==> src/rtl/label_pkg.sv <==
// label_pkg: shared constants and types for the label RAM path.
//   LABEL_ADDR_W / LABEL_DATA_W / LABEL_NREQ : default label RAM geometry and reader count
//   label_wr_t                               : one queued label write, {addr, data}
package label_pkg;

    localparam int unsigned LABEL_ADDR_W = 8;
    localparam int unsigned LABEL_DATA_W = 8;
    localparam int unsigned LABEL_NREQ   = 4;

    typedef struct packed {
        logic [LABEL_ADDR_W-1:0] addr;
        logic [LABEL_DATA_W-1:0] data;
    } label_wr_t;

endpackage

==> src/rtl/label_wfifo.sv <==
// label_wfifo: synchronous FIFO holding pending label RAM writes.
// Ports:
//   clk, rstn       : clock, asynchronous active-low reset (empties the queue)
//   push, push_data : enqueue one entry; ignored while full
//   pop             : dequeue the head; ignored while empty
//   head            : oldest entry (valid while !empty)
//   level           : registered entry count, one bit wider than the pointers
//   full, empty     : decoded from level
module label_wfifo
    import label_pkg::*;
#(
    parameter int unsigned DEPTH   = 4,
    parameter type         entry_t = label_wr_t
) (
    input  logic                     clk,
    input  logic                     rstn,
    input  logic                     push,
    input  entry_t                   push_data,
    input  logic                     pop,
    output entry_t                   head,
    output logic [$clog2(DEPTH):0]   level,
    output logic                     full,
    output logic                     empty
);

    localparam int unsigned PTR_W = $clog2(DEPTH);
    localparam int unsigned LVL_W = PTR_W + 1;

    entry_t             mem [DEPTH];
    logic [PTR_W-1:0]   wr_ptr;
    logic [PTR_W-1:0]   rd_ptr;
    logic               do_push;
    logic               do_pop;

    assign full    = (level == LVL_W'(DEPTH));
    assign empty   = (level == '0);
    assign do_push = push && !full;
    assign do_pop  = pop && !empty;
    assign head    = mem[rd_ptr];

    // DEPTH is a power of two, so the pointers wrap naturally.
    always_ff @(posedge clk or negedge rstn) begin
        if (!rstn) begin
            wr_ptr <= '0;
            rd_ptr <= '0;
            level  <= '0;
        end else begin
            if (do_push) wr_ptr <= wr_ptr + PTR_W'(1);
            if (do_pop)  rd_ptr <= rd_ptr + PTR_W'(1);
            unique case ({do_push, do_pop})
                2'b10:   level <= level + LVL_W'(1);
                2'b01:   level <= level - LVL_W'(1);
                default: level <= level;
            endcase
        end
    end

    // Storage needs no reset: entries are only read below level.
    always_ff @(posedge clk) begin
        if (do_push) mem[wr_ptr] <= push_data;
    end

endmodule

==> src/rtl/label_ram_arbiter.sv <==
// label_ram_arbiter: shares the single-port label RAM between NREQ display readers and a
// queued write stream. Reads win with fixed priority (lowest index); queued writes drain
// one per cycle only when no reader is requesting.
// Optional feature macro: LABEL_ARB_COLLISION_CNT_EN enables the saturating collision
// counter on coll_cnt; without it coll_cnt is tied to 0.
// Ports:
//   px_clk, rstn                   : pixel clock, asynchronous active-low reset
//   rd_req, rd_addr                : per-reader request and packed addresses
//   rd_gnt                         : combinational one-hot grant
//   rd_valid, rd_id, rd_data       : read response one cycle after the grant
//   wr_valid, wr_addr, wr_data     : write stream in; wr_ready / wr_level report the queue
//   ram_addr, ram_we, ram_din      : label RAM command
//   ram_dout                       : label RAM read data (1-cycle synchronous)
//   coll_cnt                       : read collision count
module label_ram_arbiter
    import label_pkg::*;
#(
    parameter int unsigned NREQ        = LABEL_NREQ,
    parameter int unsigned ADDR_W      = LABEL_ADDR_W,
    parameter int unsigned DATA_W      = LABEL_DATA_W,
    parameter int unsigned WFIFO_DEPTH = 4
) (
    input  logic                          px_clk,
    input  logic                          rstn,
    input  logic [NREQ-1:0]               rd_req,
    input  logic [NREQ*ADDR_W-1:0]        rd_addr,
    output logic [NREQ-1:0]               rd_gnt,
    output logic                          rd_valid,
    output logic [$clog2(NREQ)-1:0]       rd_id,
    output logic [DATA_W-1:0]             rd_data,
    input  logic                          wr_valid,
    input  logic [ADDR_W-1:0]             wr_addr,
    input  logic [DATA_W-1:0]             wr_data,
    output logic                          wr_ready,
    output logic [$clog2(WFIFO_DEPTH):0]  wr_level,
    output logic [ADDR_W-1:0]             ram_addr,
    output logic                          ram_we,
    output logic [DATA_W-1:0]             ram_din,
    input  logic [DATA_W-1:0]             ram_dout,
    output logic [7:0]                    coll_cnt
);

    localparam int unsigned ID_W = $clog2(NREQ);

    // Same {addr, data} layout as label_wr_t, sized by this instance's parameters.
    typedef struct packed {
        logic [ADDR_W-1:0] addr;
        logic [DATA_W-1:0] data;
    } wr_entry_t;

    wr_entry_t          wq_in;
    wr_entry_t          wq_head;
    logic               wq_full;
    logic               wq_empty;
    logic               wq_push;
    logic               wq_pop;

    logic               any_req;
    logic               found;
    logic [ID_W-1:0]    win_id;
    logic [ADDR_W-1:0]  win_addr;

    // ---------------------------------------------------------------- write queue
    assign wr_ready = !wq_full;
    assign wq_push  = wr_valid && wr_ready;
    assign wq_in    = '{addr: wr_addr, data: wr_data};
    assign wq_pop   = !any_req && !wq_empty;

    label_wfifo #(
        .DEPTH   (WFIFO_DEPTH),
        .entry_t (wr_entry_t)
    ) u_wfifo (
        .clk       (px_clk),
        .rstn      (rstn),
        .push      (wq_push),
        .push_data (wq_in),
        .pop       (wq_pop),
        .head      (wq_head),
        .level     (wr_level),
        .full      (wq_full),
        .empty     (wq_empty)
    );

    // ---------------------------------------------------------------- read arbitration
    assign any_req = |rd_req;

    always_comb begin
        found    = 1'b0;
        win_id   = '0;
        win_addr = '0;
        rd_gnt   = '0;
        for (int i = 0; i < NREQ; i++) begin
            if (rd_req[i] && !found) begin
                found     = 1'b1;
                win_id    = ID_W'(i);
                win_addr  = rd_addr[i*ADDR_W +: ADDR_W];
                rd_gnt[i] = 1'b1;
            end
        end
    end

    // ---------------------------------------------------------------- RAM port mux
    always_comb begin
        ram_addr = '0;
        ram_we   = 1'b0;
        ram_din  = '0;
        if (any_req) begin
            ram_addr = win_addr;
        end else if (wq_pop) begin
            ram_addr = wq_head.addr;
            ram_din  = wq_head.data;
            ram_we   = 1'b1;
        end
    end

    // ---------------------------------------------------------------- read response
    always_ff @(posedge px_clk or negedge rstn) begin
        if (!rstn) begin
            rd_valid <= 1'b0;
            rd_id    <= '0;
        end else begin
            rd_valid <= any_req;
            rd_id    <= win_id;
        end
    end

    // RAM read data already lines up with the registered tag.
    assign rd_data = ram_dout;

    // ---------------------------------------------------------------- collision counter
`ifdef LABEL_ARB_COLLISION_CNT_EN
    logic coll;

    // More than one request bit set: clearing the lowest set bit leaves something.
    assign coll = |(rd_req & (rd_req - NREQ'(1)));

    always_ff @(posedge px_clk or negedge rstn) begin
        if (!rstn) begin
            coll_cnt <= 8'd0;
        end else if (coll && (coll_cnt != 8'hFF)) begin
            coll_cnt <= coll_cnt + 8'd1;
        end
    end
`else
    assign coll_cnt = 8'd0;
`endif

endmodule

==> config.mk <==
export PLATFORM = asap7
export DESIGN_NAME = label_ram_arbiter
export DESIGN_NICKNAME = d
export VERILOG_FILES = /design/src/rtl/label_pkg.sv /design/src/rtl/label_wfifo.sv /design/src/rtl/label_ram_arbiter.sv
export SDC_FILE = /design/constraint.sdc
export NUM_CORES = 1
export LEC_CHECK = 0
export BUFFER_PORTS_ARGS = -buffer_cell BUFx4_ASAP7_75t_R
export CAP_MARGIN = 20
export CORE_MARGIN = 1.2
export CORE_UTILIZATION = 33
export CORNER = WC
export CTS_BUF_LIST = BUFx16f_ASAP7_75t_R
export CTS_CLUSTER_DIAMETER = 5
export DETAILED_ROUTE_END_ITERATION = 12
export HOLD_SLACK_MARGIN = 15.0
export MAX_ROUTING_LAYER = M5
export SETUP_SLACK_MARGIN = 2.0
export SKIP_LAST_GASP = 1
export SYNTH_ARGS = -nofsm -noshare
export SYNTH_HDL_FRONTEND = slang
export SYNTH_SLANG_ARGS = --single-unit
==> constraint.sdc <==
# times in ps, capacitances in fF
create_clock -name px_clk -period 426 [get_ports px_clk]
set_input_delay 21.3 -clock px_clk [delete_from_list [all_inputs] [get_ports px_clk]]
set_output_delay 21.3 -clock px_clk [all_outputs]
set_load 1 [all_outputs]
## Word-level counts from Yosys, hierarchy flattened

Memories as Yosys holds them, arrays and structs flattened.
Index checks and enable logic that the tools add are counted.

- Bits in registers: 10
- Bits in writable memories: 64
- Bits of input ports: 63
- Logic and storage cells: 51
- Memories: 1

- Add/sub/neg operators: 4
- Eq/ne operators: 3
- Multiplexer cells: 22
- Reductions and logical operators: 16

Memory list:

| name | depth | bits a word | rd ports | clocked after Yosys merged registers in | wr ports | RTL line | source |
|---|---|---|---|---|---|---|---|
| u_wfifo.mem | 4 | 16 | 1 | 0 | 1 | label_wfifo.sv:29 | `entry_t mem [DEPTH];` |

Operators by type and width:

| operator | count |
|---|---|
| $mux 8 | 8 |
| $mux 1 | 11 |
| $logic_and 1x1->1 | 7 |
| $logic_not 1->1 | 6 |
| $pmux 3 s2 | 1 |
| $add 2x1->2 const B | 2 |
| $mux 2 | 2 |
| $reduce_or 4->1 | 1 |
| $add 3x1->3 const B | 1 |
| $eq 3x3->1 const B | 1 |
| $logic_not 3->1 | 1 |
| $sub 3x1->3 const B | 1 |
| $eq 2x1->1 const B | 1 |
| $eq 2x2->1 const B | 1 |
| $reduce_bool 2->1 | 1 |

## Logic depth before layout (Yosys ltp)

Gate-level depths: netlist of run 1.

- Depth in word-level cells: 11
- Gate-level depth with buffers: 7
- Mapped depth without buffers: 4

## Modules after synthesis

A second synthesis of run 1 with hierarchy kept.

- Cell total of the unflattened synthesis: 470
- Area total of the unflattened synthesis: 58.058 µm²

By module, submodules not included:

| module | instances | cells an instance | area each (µm²) | sequential area each (µm²) |
|---|---|---|---|---|
| label_wfifo | 1 | 378 | 48.799 | 21.316 |
| label_ram_arbiter | 1 | 92 | 9.258 | 1.137 |

## Worst setup path before layout of run 1

OpenSTA, ideal clock, no wires.

- Path type: register -> output
- Start point: register u_wfifo.rd_ptr[1]
- End point: output port ram_addr[5]
- Data arrival time: 329.5 ps
- Required time: 404.7 ps
- Slack: 75.2 ps
- Cell stages (with the launch flop): 6
- Path buffers: 1
- Cell sequence: DFFASRHQNx1 > INVx2 > BUFx2 > OA211x2 > OA21x2 > AO221x2

- Longest elaborated chain between the ends: 3

RTL lines:

| what | RTL line | source |
|---|---|---|
| from (decl) | label_wfifo.sv:31 | `logic [PTR_W-1:0] rd_ptr;` |
| from (signal assigned) | label_wfifo.sv:49 | `if (do_pop) rd_ptr <= rd_ptr + PTR_W'(1);` |
| $mem_v2 4x16 | n/a |  |
| $mux 8 | label_ram_arbiter.sv:109 | `end else if (wq_pop) begin` |
| $mux 8 | label_ram_arbiter.sv:107 | `if (any_req) begin` |
| to (decl) | label_ram_arbiter.sv:36 | `output logic [ADDR_W-1:0] ram_addr,` |

No other way between the ends.

## Final worst setup path of run 1

- Start point: register u_wfifo.rd_ptr[0]
- End point: output port ram_addr[3]

The elaborated chain is that of the path after synthesis.

==> results of run 1 <==
[metal layers]
layer | share of wire | up-vias | GRT usage
M2 | 0.44 | 2208 | 0.150
M3 | 0.45 | 201 | 0.118
M5 | 0.047 | 0 | 0.0242
M4 | 0.066 | 64 | 0.0143
M6 | 0 | 0 | -
M7 | 0 | - | -
M1 | - | 1663 | -
[timing repair]
action                                 CTS  global route
gates cloned                             0             1
resized for setup                        7             0
endpoints found under the hold margin   43             0
setup endpoints to repair               16            16
pin swaps                                0             1
setup buffers                            0             0
hold buffers                            19             0
[Yosys cell counts, drive strengths merged]
| library cell | n | share of area |
|---|---|---|
| AO21 | 66 | 0.11 |
| DFFHQN | 64 | 0.33 |
| INV | 55 | 0.043 |
| BUF | 52 | 0.086 |
| OA211 | 38 | 0.078 |
| NAND2 | 37 | 0.060 |
| NOR2 | 36 | 0.055 |
| AND3 | 33 | 0.051 |
| OA21 | 18 | 0.032 |
| AO221 | 16 | 0.043 |
| DFFASRHQN | 10 | 0.066 |
| OR2 | 9 | 0.014 |
| AND2 | 6 | 0.010 |
| AOI21 | 3 | 0.0061 |
| XNOR2 | 3 | 0.0087 |
| AOI211 | 1 | 0.0031 |
| NAND3 | 1 | 0.0028 |
| OAI21 | 1 | 0.0020 |
| OR4 | 1 | 0.0018 |
| TIEHI | 1 | 0.00077 |
| TIELO | 1 | 0.00077 |
| XOR2 | 1 | 0.0028 |
[logic make-up (layout without fill, tap and decap cells)]
kind of cell           after synthesis  count (layout)  synth area share
AO/OA/AOI/OAI                      143             143             0.270
XOR/XNOR                             4               4            0.0115
buffers and inverters              107             186             0.129
flip-flops                          74              74             0.394
other                                2              18           0.00153
AND/OR/NAND/NOR                    123             123             0.195
[flip-flops by register name (all words and copies together) (netlist names)]
signal,flops
rd_valid,1
u_wfifo.wr_ptr,2
u_wfifo.mem,64
rd_id,2
u_wfifo.rd_ptr,2
u_wfifo.level,3
[critical path, stage by stage, from the launching register on]
cell,delay [ps]
DFFASRHQNx1,92
BUFx6f,52
NAND2x1,18
OA211x2,54
OA21x2,41
AO221x2,54
BUFx4,41
[worst max-delay path by stage]
stage,to,slack (ps),cells after the start
CTS,ram_addr[2],-20,6
global placement,ram_din[7],37,6
detailed placement,ram_din[2],34,6
finish,ram_addr[3],-18,6
floorplan,ram_addr[5],75,5
global route,ram_addr[2],-27,6
[power groups by stage]
stage / Combinational, mW / Clock [mW] / Sequential [mW]
global placement: 0.381 / 0 / 0.361
floorplan: 0.351 / 0 / 0.353
CTS: 0.391 / 0.184 / 0.357
finish: 0.391 / 0.183 / 0.357
global route: 0.411 / 0.190 / 0.362
detailed placement: 0.384 / 0 / 0.361
[layout make-up]
class | instances | share of cell area
Sequential cell | 74 | 0.320
Clock buffer | 9 | 0.0411
Clock inverter | 7 | 0.00540
Timing Repair Buffer | 115 | 0.160
Tap cell | 96 | 0.0399
Tie cell | 18 | 0.0112
Inverter | 55 | 0.0353
Multi-Input combinational cell | 270 | 0.387
[stage by stage]
stage,TNS [ps],hold slack (ps)
2_1_floorplan,0,-6.95
3_3_place_gp,0,28.4
3_5_place_dp,0,28.6
4_1_cts,-252,16.3
5_1_grt,-392,17.3
6_report,-204,18.2
==> run_results.csv, run 1 <==
group,metric,value,unit
run_status,outcome,"finished, violations left",
run_status,violations,"negative setup slack",
final_layout,layout_commonest_cell,"BUFx4",
final_layout,area_growth,23.0,%
placed_design,dp_cells,608,
power,p_comb_frac,0.420,
power,power_frac_seq,0.383,
power,p_sw_frac,0.322,
timing,rsz0062_at_grt,"yes",
power,internal_power,630,uW
final_layout,final_cell_mix,"82 x BUFx4, 64 x DFFHQNx1, 55 x INVx1",
final_layout,seq_area,22.5,um2
power,power_leakage,844,nW
synthesis,synth-seq-cells,74,
critical_path,crit_type,"reg -> out",
synthesis,ys_seq_area_frac,0.394,
run,drv_cap,0,
synthesis,synthCells,453,
timing,finalWorstSetupSlack,-18.1,ps
synthesis,synth_cell_types,32,
detailed_routing,wl_per_cell,1.97,um
critical_path,regToRegSetupSlack,43,ps
final_layout,fin_nets,606,
global_routing,grt_pass1_wl,1.96,mm
clock_tree,cts_htree_levels,3,
global_routing,grt_max_degree,33,
power,p_clk_frac,0.197,
synthesis,netlist_area,57.0,um2
timing,clock.fmax,2250,MHz
timing,slew_violations,0,
detailed_routing,dr.first_iter.drc_count,125,
final_layout,final_core_util,0.414,
critical_path,start_kind,"flip-flop",
critical_path,r2r-end,"u_wfifo.mem[2][15]",
die,die_area,242,um2
die,die_h,15.5,um
placed_design,post-place-ws,33.5,ps
placed_design,place_area,65.3,um2
die,core_area,169,um2
placed_design,numPortBuffers,82,
global_routing,overflow,0,
timing,fin_worst_skew,4.12,ps
clock_tree,cts_tree,"done",
detailed_routing,drt-m2-wl,560,um
die,num_io_pins,107,
critical_path,path_max_fanout,21,
timing,min_period_over_period,1.04,
timing,fin_crit,444,ps
final_layout,design_area,70.2,um2
timing,slew_headroom,0.593,
critical_path,r2r_start,"u_wfifo.level[2]",
detailed_routing,wl_m4,83,um
die,die_x,15.5,um
clock_tree,numCtsBuffers,9,
timing,finalHoldViolCount,0,
critical_path,required,405,ps
min_path,min_path_type,"in -> async",
clock_tree,cts.sink_count,74,
detailed_routing,viasPerCell,6.42,
power,powerDensity,13300,mW/mm2
timing,worst_slew_pin_slew,130,ps
timing,setup-violations-final,16,
detailed_routing,finalWirelength,1.27,mm
detailed_routing,route.detailed.drc,0,
critical_path,setup.worst_path.start,"u_wfifo.rd_ptr[0]",
placed_design,dp_hpwl,920,um
power,ir_drop,0.00356,V
clock_tree,clockBufferDepth,2,
critical_path,cp-end-kind,"output pin",
synthesis,syn_area_per_cell,0.126,um2
power,power,930,uW
global_routing,grtUsageTotal,0.0816,
critical_path,worstPathArrival,423,ps
detailed_routing,wl_m3,565,um
final_layout,diodes,0,
global_routing,first_global_vias,3920,
synthesis,yosys_warnings,1,
die,start_util,0.337,
power,p_sw,300,uW
final_layout,n_fill_cell,856,
die,num_rows,48,
detailed_routing,dr.pass1.iters,4,
clock_tree,clk_transition_reported_paths,15,ps
final_layout,multi_input_area,27.1,um2
final_layout,layoutNonFillerInstCount,644,
placed_design,gp_routability_congestion,0.589,
clock_tree,cts_root_buffer,"BUFx16f",
critical_path,reg2reg_depth,3,
final_layout,drive_above_1_share,0.429,
detailed_routing,num_vias,4136,
detailed_routing,drtAntennaViolNets,0,
clock_tree,insertion_delay,65,ps
Power figures use the tool's default switching activity.
==> inputs of run 2 (changes only) <==
--- a/config.mk
+++ b/config.mk
@@ -19,4 +19,6 @@
 export SKIP_LAST_GASP = 1
 export SYNTH_ARGS = -nofsm -noshare
 export SYNTH_HDL_FRONTEND = slang
+export SYNTH_HIERARCHICAL = 1
+export SYNTH_MINIMUM_KEEP_SIZE = 0
 export SYNTH_SLANG_ARGS = --single-unit
==> run 2 against run 1 <==
Compared with the run above: the flow still finishes with violations (negative setup slack); sequential cell count stayed put; non-clock buffer count is 26 higher; first-iteration DRC count is 25% lower; die area is 1.5% higher; clock skew is 0.22 ps lower; global-route usage is 0.55 points higher; clock power is 11% higher; final area is 10% higher; critical path type unchanged; critical endpoint is now ram_addr[0]; via count is 5.8% higher; worst setup slack worse by 2.9 ps.
==> run_results.csv, run 2 <==
group,metric,value,unit
final_layout,n_fill_cell,837,
die,start_util,0.340,
power,powerDensity,14000,mW/mm2
synthesis,synth_top_cell_by_area,"DFFHQNx1",
global_routing,grt_max_degree,21,
power,p_clk_frac,0.187,
final_layout,fin_nets,652,
synthesis,ys_seq_area_frac,0.387,
critical_path,crit_type,"reg -> out",
clock_tree,clk_transition_reported_paths,16,ps
final_layout,area_growth,32.9,%
die,die_area,245,um2
die,core_area,171,um2
critical_path,start_kind,"flip-flop",
final_layout,largest_register,"u_wfifo/mem",
timing,rsz0062_at_grt,"yes",
min_path,hold_depth,3,
critical_path,crit_chain,"BUFx6f, BUFx12f, NAND2x1, OA211x2, AO21x1, AO222x2, BUFx6f",
final_layout,diodes,0,
detailed_routing,drt-m2-wl,583,um
synthesis,netlist_area,58.1,um2
global_routing,grt_pass1_wl,2.09,mm
synthesis,synthTopCellsByArea,"DFFHQNx1 32%, NAND2x1 10%, OA21x2 8.8%",
critical_path,setup.worst_path.start,"u_wfifo/rd_ptr[0]",
placed_design,dp_hpwl,907,um
placed_design,post-place-ws,6.82,ps
power,ir_drop,0.00364,V
die,die_x,15.7,um
die,num_io_pins,107,
critical_path,cp-end-kind,"output pin",
die,die_h,15.7,um
synthesis,yosys_warnings,33,
detailed_routing,route.detailed.drc,0,
synthesis,synth.most_common_cell,"NAND2x1",
critical_path,regToRegSetupSlack,7,ps
synthesis,synth_common_cells,"68 x NAND2x1, 64 x DFFHQNx1, 53 x AO21x1, 50 x OA21x2, 45 x INVx1",
synthesis,ys.flop_type,"DFFHQNx1",
detailed_routing,wl_m3,576,um
clock_tree,clockBufferDepth,2,
power,internal_power,739,uW
synthesis,synthCells,470,
power,p_sw,343,uW
timing,worst_hold_slack,30.6,ps
die,num_rows,48,
synthesis,synth-seq-cells,74,
critical_path,slowest_stage,"DFFASRHQNx1",
timing,fin_worst_skew,3.90,ps
placed_design,numPortBuffers,82,
timing,fin_crit,447,ps
detailed_routing,wl_m4,119,um
detailed_routing,wl_per_cell,1.91,um
detailed_routing,dr.pass1.iters,4,
timing,finalHoldViolCount,0,
min_path,holdPathEnd,"u_wfifo/mem[0][1]",
critical_path,critPathMaxStageDelay,84,ps
detailed_routing,dr.first_iter.drc_count,94,
power,power_frac_seq,0.327,
power,p_comb_frac,0.485,
detailed_routing,highest_layer,"M5",
clock_tree,cts_root_buffer,"BUFx16f",
clock_tree,cts_tree,"done",
global_routing,grtUsageTotal,0.0871,
detailed_routing,num_vias,4376,
run,drv_cap,0,
timing,slew_headroom,0.642,
timing,worst_slew_pin_slew,115,ps
synthesis,synth_cell_types,32,
critical_path,path_max_fanout,7,
clock_tree,numCtsBuffers,9,
clock_tree,insertion_delay,65,ps
clock_tree,cts_htree_levels,3,
critical_path,r2r-end,"u_wfifo/level[1]",
final_layout,largest_register_ffs,64,
synthesis,synth_top_area_frac,0.321,
run_status,outcome,"finished, violations left",
final_layout,largest_registers,"u_wfifo/mem: 64 flops, u_wfifo/level: 3 flops",
detailed_routing,viasPerCell,6.34,
critical_path,required,405,ps
min_path,hp-start,"wr_data[1]",
critical_path,crit_family,"compound AO/OA/AOI/OAI gates",
global_routing,overflow,0,
clock_tree,cts.sink_count,74,
timing,min_period_over_period,1.05,
synthesis,syn_area_per_cell,0.124,um2
critical_path,worst-path-buf-inv,3,
final_layout,layout_commonest_cell,"BUFx4",
run_status,violations,"negative setup slack",
final_layout,final_cell_mix,"66 x BUFx4, 64 x DFFHQNx1, 60 x NAND2x1",
critical_path,r2r_start,"u_wfifo/level[1]",
placed_design,gp_routability_congestion,0.583,
synthesis,async_flop_share,0.135,
detailed_routing,finalWirelength,1.32,mm
critical_path,crit_top_cell,"BUFx6f",
critical_path,worstPathArrival,426,ps
final_layout,drive_above_1_share,0.512,
timing,clock.fmax,2240,MHz
detailed_routing,drtAntennaViolNets,0,
global_routing,first_global_vias,4120,
power,p_sw_frac,0.317,
timing,setup-violations-final,16,
min_path,min_path_type,"in -> reg",
critical_path,reg2reg_depth,8,
timing,slew_violations,0,
timing,finalWorstSetupSlack,-21.0,ps
power,power_leakage,986,nW
[run 2: changes by cell type in the layout (fill, tap and decap cells not counted), moves of 8 or more]
cell and change:
BUFx2 +11, AO221x2 -8, AND3x1 -14, AO222x2 +8, AND2x2 +15, BUFx6f +19
OA211x2 -20, NAND2x1 +26, BUFx4 -16, OA21x2 +32, NOR2x1 -19, AO221x1 -8
INVx1 -13
[run 2: power by group through the flow]
stage / clock (mW) / combinational (mW) / sequential, mW
2_1_floorplan: 0 / 0.390 / 0.356
3_3_place_gp: 0 / 0.448 / 0.355
3_5_place_dp: 0 / 0.451 / 0.356
4_1_cts: 0.205 / 0.518 / 0.354
5_1_grt: 0.212 / 0.552 / 0.359
6_report: 0.203 / 0.526 / 0.355
[run 2: logic make-up (layout without fill, tap and decap cells)]
logic type / count (synthesis) / count (layout) / share of synthesized area
AOI/OAI and AO/OA: 147 / 147 / 0.266
xor gates and xnor gates: 4 / 4 / 0.0110
buffers and inverters: 95 / 204 / 0.109
DFF: 74 / 74 / 0.387
other: 3 / 18 / 0.00226
and+or+nand+nor: 147 / 147 / 0.225
[run 2: through the flow]
step,power [mW],cells,util,TNS (ps),cell area (um2)
6_report,1.08,690,0.452,-187,77.2
5_1_grt,1.12,690,0.452,-403,77.2
4_1_cts,1.08,686,0.448,-241,76.6
3_5_place_dp,0.806,637,0.397,0,67.9
3_3_place_gp,0.802,637,0.397,0,67.9
2_1_floorplan,0.745,485,-,-380,59.2
[run 2: worst register-to-register path: cells and delay by family (launching register included)]
| kind | cells | stage delay, ps |
|---|---|---|
| DFF | 1 | 97 |
| and+or+nand+nor | 4 | 146 |
| buffers and inverters | 3 | 118 |
| AOI/OAI and AO/OA | 1 | 28 |
[run 2: cell type report]
type | count | area [um2] | area share
Inverter | 47 | 2.16 | 0.0280
Timing Repair Buffer | 141 | 15.5 | 0.201
Clock inverter | 6 | 0.467 | 0.00604
Tap cell | 96 | 2.80 | 0.0363
Tie cell | 18 | 0.787 | 0.0102
Multi-Input combinational cell | 298 | 29.8 | 0.386
Clock buffer | 10 | 3.21 | 0.0416
Sequential cell | 74 | 22.5 | 0.291
[run 2: per-layer routing]
metal / vias up / global-route usage
M1: 1753 / -
M2: 2348 / 0.162
M3: 223 / 0.121
M4: 52 / 0.0234
M5: 0 / 0.0205
M6: 0 / -
M7: - / -
[run 2: what timing repair did]
| item | in CTS | in global routing |
|---|---|---|
| setup endpoints to repair | 17 | 30 |
| hold buffers | 19 | 0 |
| pin swaps | 16 | 11 |
| resized for setup | 63 | 10 |
| gates cloned | 3 | 0 |
| setup buffers | 11 | 4 |
| endpoints found under the hold margin | 59 | 0 |
[run 2: worst max path at each step]
| stage | depth (start not counted) | endpoint | slack, ps |
|---|---|---|---|
| 6_report | 7 | ram_addr[0] | -21 |
| 3_5_place_dp | 6 | ram_addr[0] | 7 |
| 2_1_floorplan | 8 | u_wfifo/level[2] | -19 |
| 5_1_grt | 7 | ram_addr[0] | -35 |
| 3_3_place_gp | 6 | ram_addr[2] | 14 |
| 4_1_cts | 7 | ram_addr[0] | -24 |
==> inputs of run 3 (changes only) <==
--- a/config.mk
+++ b/config.mk
@@ -7,7 +7,7 @@
 export LEC_CHECK = 0
 export BUFFER_PORTS_ARGS = -buffer_cell BUFx4_ASAP7_75t_R
 export CAP_MARGIN = 20
-export CORE_MARGIN = 1.2
+export CORE_MARGIN = 2
 export CORE_UTILIZATION = 33
 export CORNER = WC
 export CTS_BUF_LIST = BUFx16f_ASAP7_75t_R
==> constraint.sdc (replaced) <==
# times in ps, capacitances in fF
create_clock -name px_clk -period 420 [get_ports px_clk]
set_input_delay 21 -clock px_clk [delete_from_list [all_inputs] [get_ports px_clk]]
set_output_delay 21 -clock px_clk [all_outputs]
set_load 1 [all_outputs]
==> run 3 against run 2 <==
Compared with the run above: the run still ends with negative setup slack unresolved; cell count shrank 1.3%; core utilization shrank 1.2 points; register-to-register slack gained 7 ps; largest cell class unchanged; critical path type unchanged; non-clock buffer count shrank 9; first-iteration DRC count shrank 5.3%; clock skew grew 0.47 ps.
==> run_results.csv, run 3 (same netlist as run 2, synthesis figures left out) <==
group,metric,value,unit
clock_tree,cts_root_buffer,"BUFx16f",
placed_design,dp_hpwl,990,um
die,num_io_pins,107,
power,powerDensity,14100,mW/mm2
timing,setup-violations-final,16,
critical_path,crit_top_cell,"BUFx6f",
final_layout,largest_register_ffs,64,
critical_path,r2r-end,"u_wfifo/mem[0][6]",
critical_path,slowest_stage,"DFFASRHQNx1",
critical_path,reg2reg_depth,9,
power,p_sw,332,uW
detailed_routing,drtAntennaViolNets,0,
global_routing,overflow,0,
final_layout,area_growth,29.5,%
power,power_leakage,943,nW
timing,rsz0062_at_grt,"yes",
critical_path,cp-end-kind,"output pin",
power,internal_power,729,uW
global_routing,grt_max_degree,33,
run_status,violations,"negative setup slack",
final_layout,largest_register,"u_wfifo/mem",
die,start_util,0.340,
critical_path,worst-path-buf-inv,3,
final_layout,final_core_util,0.440,
detailed_routing,finalWirelength,1.38,mm
final_layout,largest_registers,"u_wfifo/mem: 64 flops, u_wfifo/level: 3 flops",
die,die_h,17.3,um
final_layout,n_fill_cell,861,
detailed_routing,num_vias,4267,
critical_path,path_max_fanout,6,
clock_tree,cts_htree_levels,3,
power,power,1.06,mW
min_path,hp-start,"rd_req[3]",
critical_path,required,399,ps
final_layout,fin_nets,643,
final_layout,drive_above_1_share,0.491,
timing,slew_violations,0,
final_layout,diodes,0,
run_status,outcome,"finished, violations left",
die,die_area,298,um2
timing,clock.fmax,2180,MHz
timing,finalWorstSetupSlack,-39.7,ps
global_routing,grt_pass1_wl,2.15,mm
timing,min_period_over_period,1.09,
timing,worst_slew_pin_slew,123,ps
timing,fin_tns_setup,-508,ps
detailed_routing,dr.pass1.iters,4,
critical_path,regToRegSetupSlack,14,ps
placed_design,post-place-ws,12.5,ps
power,p_sw_frac,0.312,
die,num_rows,48,
power,p_comb_frac,0.473,
critical_path,crit_type,"reg -> out",
detailed_routing,wl_per_cell,2.03,um
clock_tree,clk_transition_reported_paths,15,ps
global_routing,grtUsageTotal,0.0736,
global_routing,first_global_vias,4041,
critical_path,crit_family,"compound AO/OA/AOI/OAI gates",
clock_tree,cts.sink_count,74,
min_path,holdPathEnd,"rd_valid",
detailed_routing,route.detailed.drc,0,
placed_design,numPortBuffers,82,
clock_tree,insertion_delay,65,ps
clock_tree,clockBufferDepth,2,
timing,fin_worst_skew,4.36,ps
critical_path,crit_chain,"BUFx3, BUFx6f, OA211x2, AO21x1, AO222x2, BUFx6f",
power,ir_drop,0.00420,V
placed_design,gp_routability_congestion,0.588,
run,drv_cap,0,
critical_path,critPathMaxStageDelay,105,ps
timing,worst_hold_slack,29.2,ps
min_path,hold_depth,2,
clock_tree,numCtsBuffers,9,
timing,finalHoldViolCount,0,
die,core_area,171,um2
timing,slew_headroom,0.614,
critical_path,r2r_start,"u_wfifo/level[1]",
power,power_frac_seq,0.338,
final_layout,layout_commonest_cell,"BUFx4",
detailed_routing,dr.first_iter.drc_count,89,
detailed_routing,viasPerCell,6.27,
timing,fin_crit,460,ps
die,die_x,17.3,um
min_path,min_path_type,"in -> reg",
critical_path,start_kind,"flip-flop",
final_layout,final_cell_mix,"70 x BUFx4, 67 x NAND2x1, 64 x DFFHQNx1",
clock_tree,cts_tree,"done",
critical_path,worstPathArrival,439,ps
power,p_clk_frac,0.189,
[run 3: cell count changes in the layout (fill, tap and decap cells not counted), moves of 2 or more]
cell / previous run / this run
BUFx12f: 7 / 3
BUFx3: 5 / 8
NAND2x2: 9 / 2
NAND2x1: 60 / 67
INVx3: 3 / 1
BUFx6f: 23 / 21
BUFx4f: 4 / 2
BUFx2: 35 / 27
BUFx4: 66 / 70
INVx2: 6 / 8
[run 3: how the worst max path moves through the flow]
stage                      startpoint               end  slack (ps)  cells past startpoint
floorplan            u_wfifo/level[1]  u_wfifo/level[2]         -25                      8
global placement     u_wfifo/level[0]       ram_addr[1]          11                      6
detailed placement   u_wfifo/level[0]       ram_addr[3]          12                      6
CTS                 u_wfifo/rd_ptr[0]       ram_addr[6]         -47                      6
global route        u_wfifo/rd_ptr[0]       ram_addr[1]         -50                      6
finish              u_wfifo/rd_ptr[0]       ram_addr[6]         -40                      6
[run 3: final cells by class]
cell class	count	area, um2	share of cell area
Multi-Input combinational cell	298	29.3	0.390
Sequential cell	74	22.5	0.299
Timing Repair Buffer	132	14.1	0.188
Clock buffer	10	3.21	0.0427
Tap cell	96	2.80	0.0372
Inverter	47	2.14	0.0285
Tie cell	18	0.787	0.0105
Clock inverter	6	0.394	0.00524
[run 3: per-stage QoR]
step           instances  cell area, um2
2_1_floorplan        485            59.2
3_3_place_gp         635            67.8
3_5_place_dp         635            67.8
4_1_cts              680            75.1
5_1_grt              681            75.2
6_report             681            75.2
[run 3: layer usage]
layer | routed length, um | part of all wire | track usage
M2 | 611 | 0.44 | 0.137
M3 | 600 | 0.43 | 0.102
M4 | 133 | 0.096 | 0.0236
M5 | 38 | 0.027 | 0.0129
M6 | 0 | 0 | -
M7 | 0 | 0 | -
[run 3: repair_timing]
action | CTS | global route
resized for setup | 43 | 2
setup buffers | 6 | 2
pin swaps | 14 | 2
hold buffers | 19 | 0
gates cloned | 4 | 0
setup endpoints to repair | 17 | 16
hold endpoints to repair | 59 | 0
[run 3: power by group through the flow]
stage / Clock [mW] / Sequential (mW) / Combinational, mW
finish: 0.201 / 0.359 / 0.502
global route: 0.209 / 0.363 / 0.529
CTS: 0.203 / 0.362 / 0.500
detailed placement: 0 / 0.365 / 0.453
global placement: 0 / 0.364 / 0.452
floorplan: 0 / 0.361 / 0.396
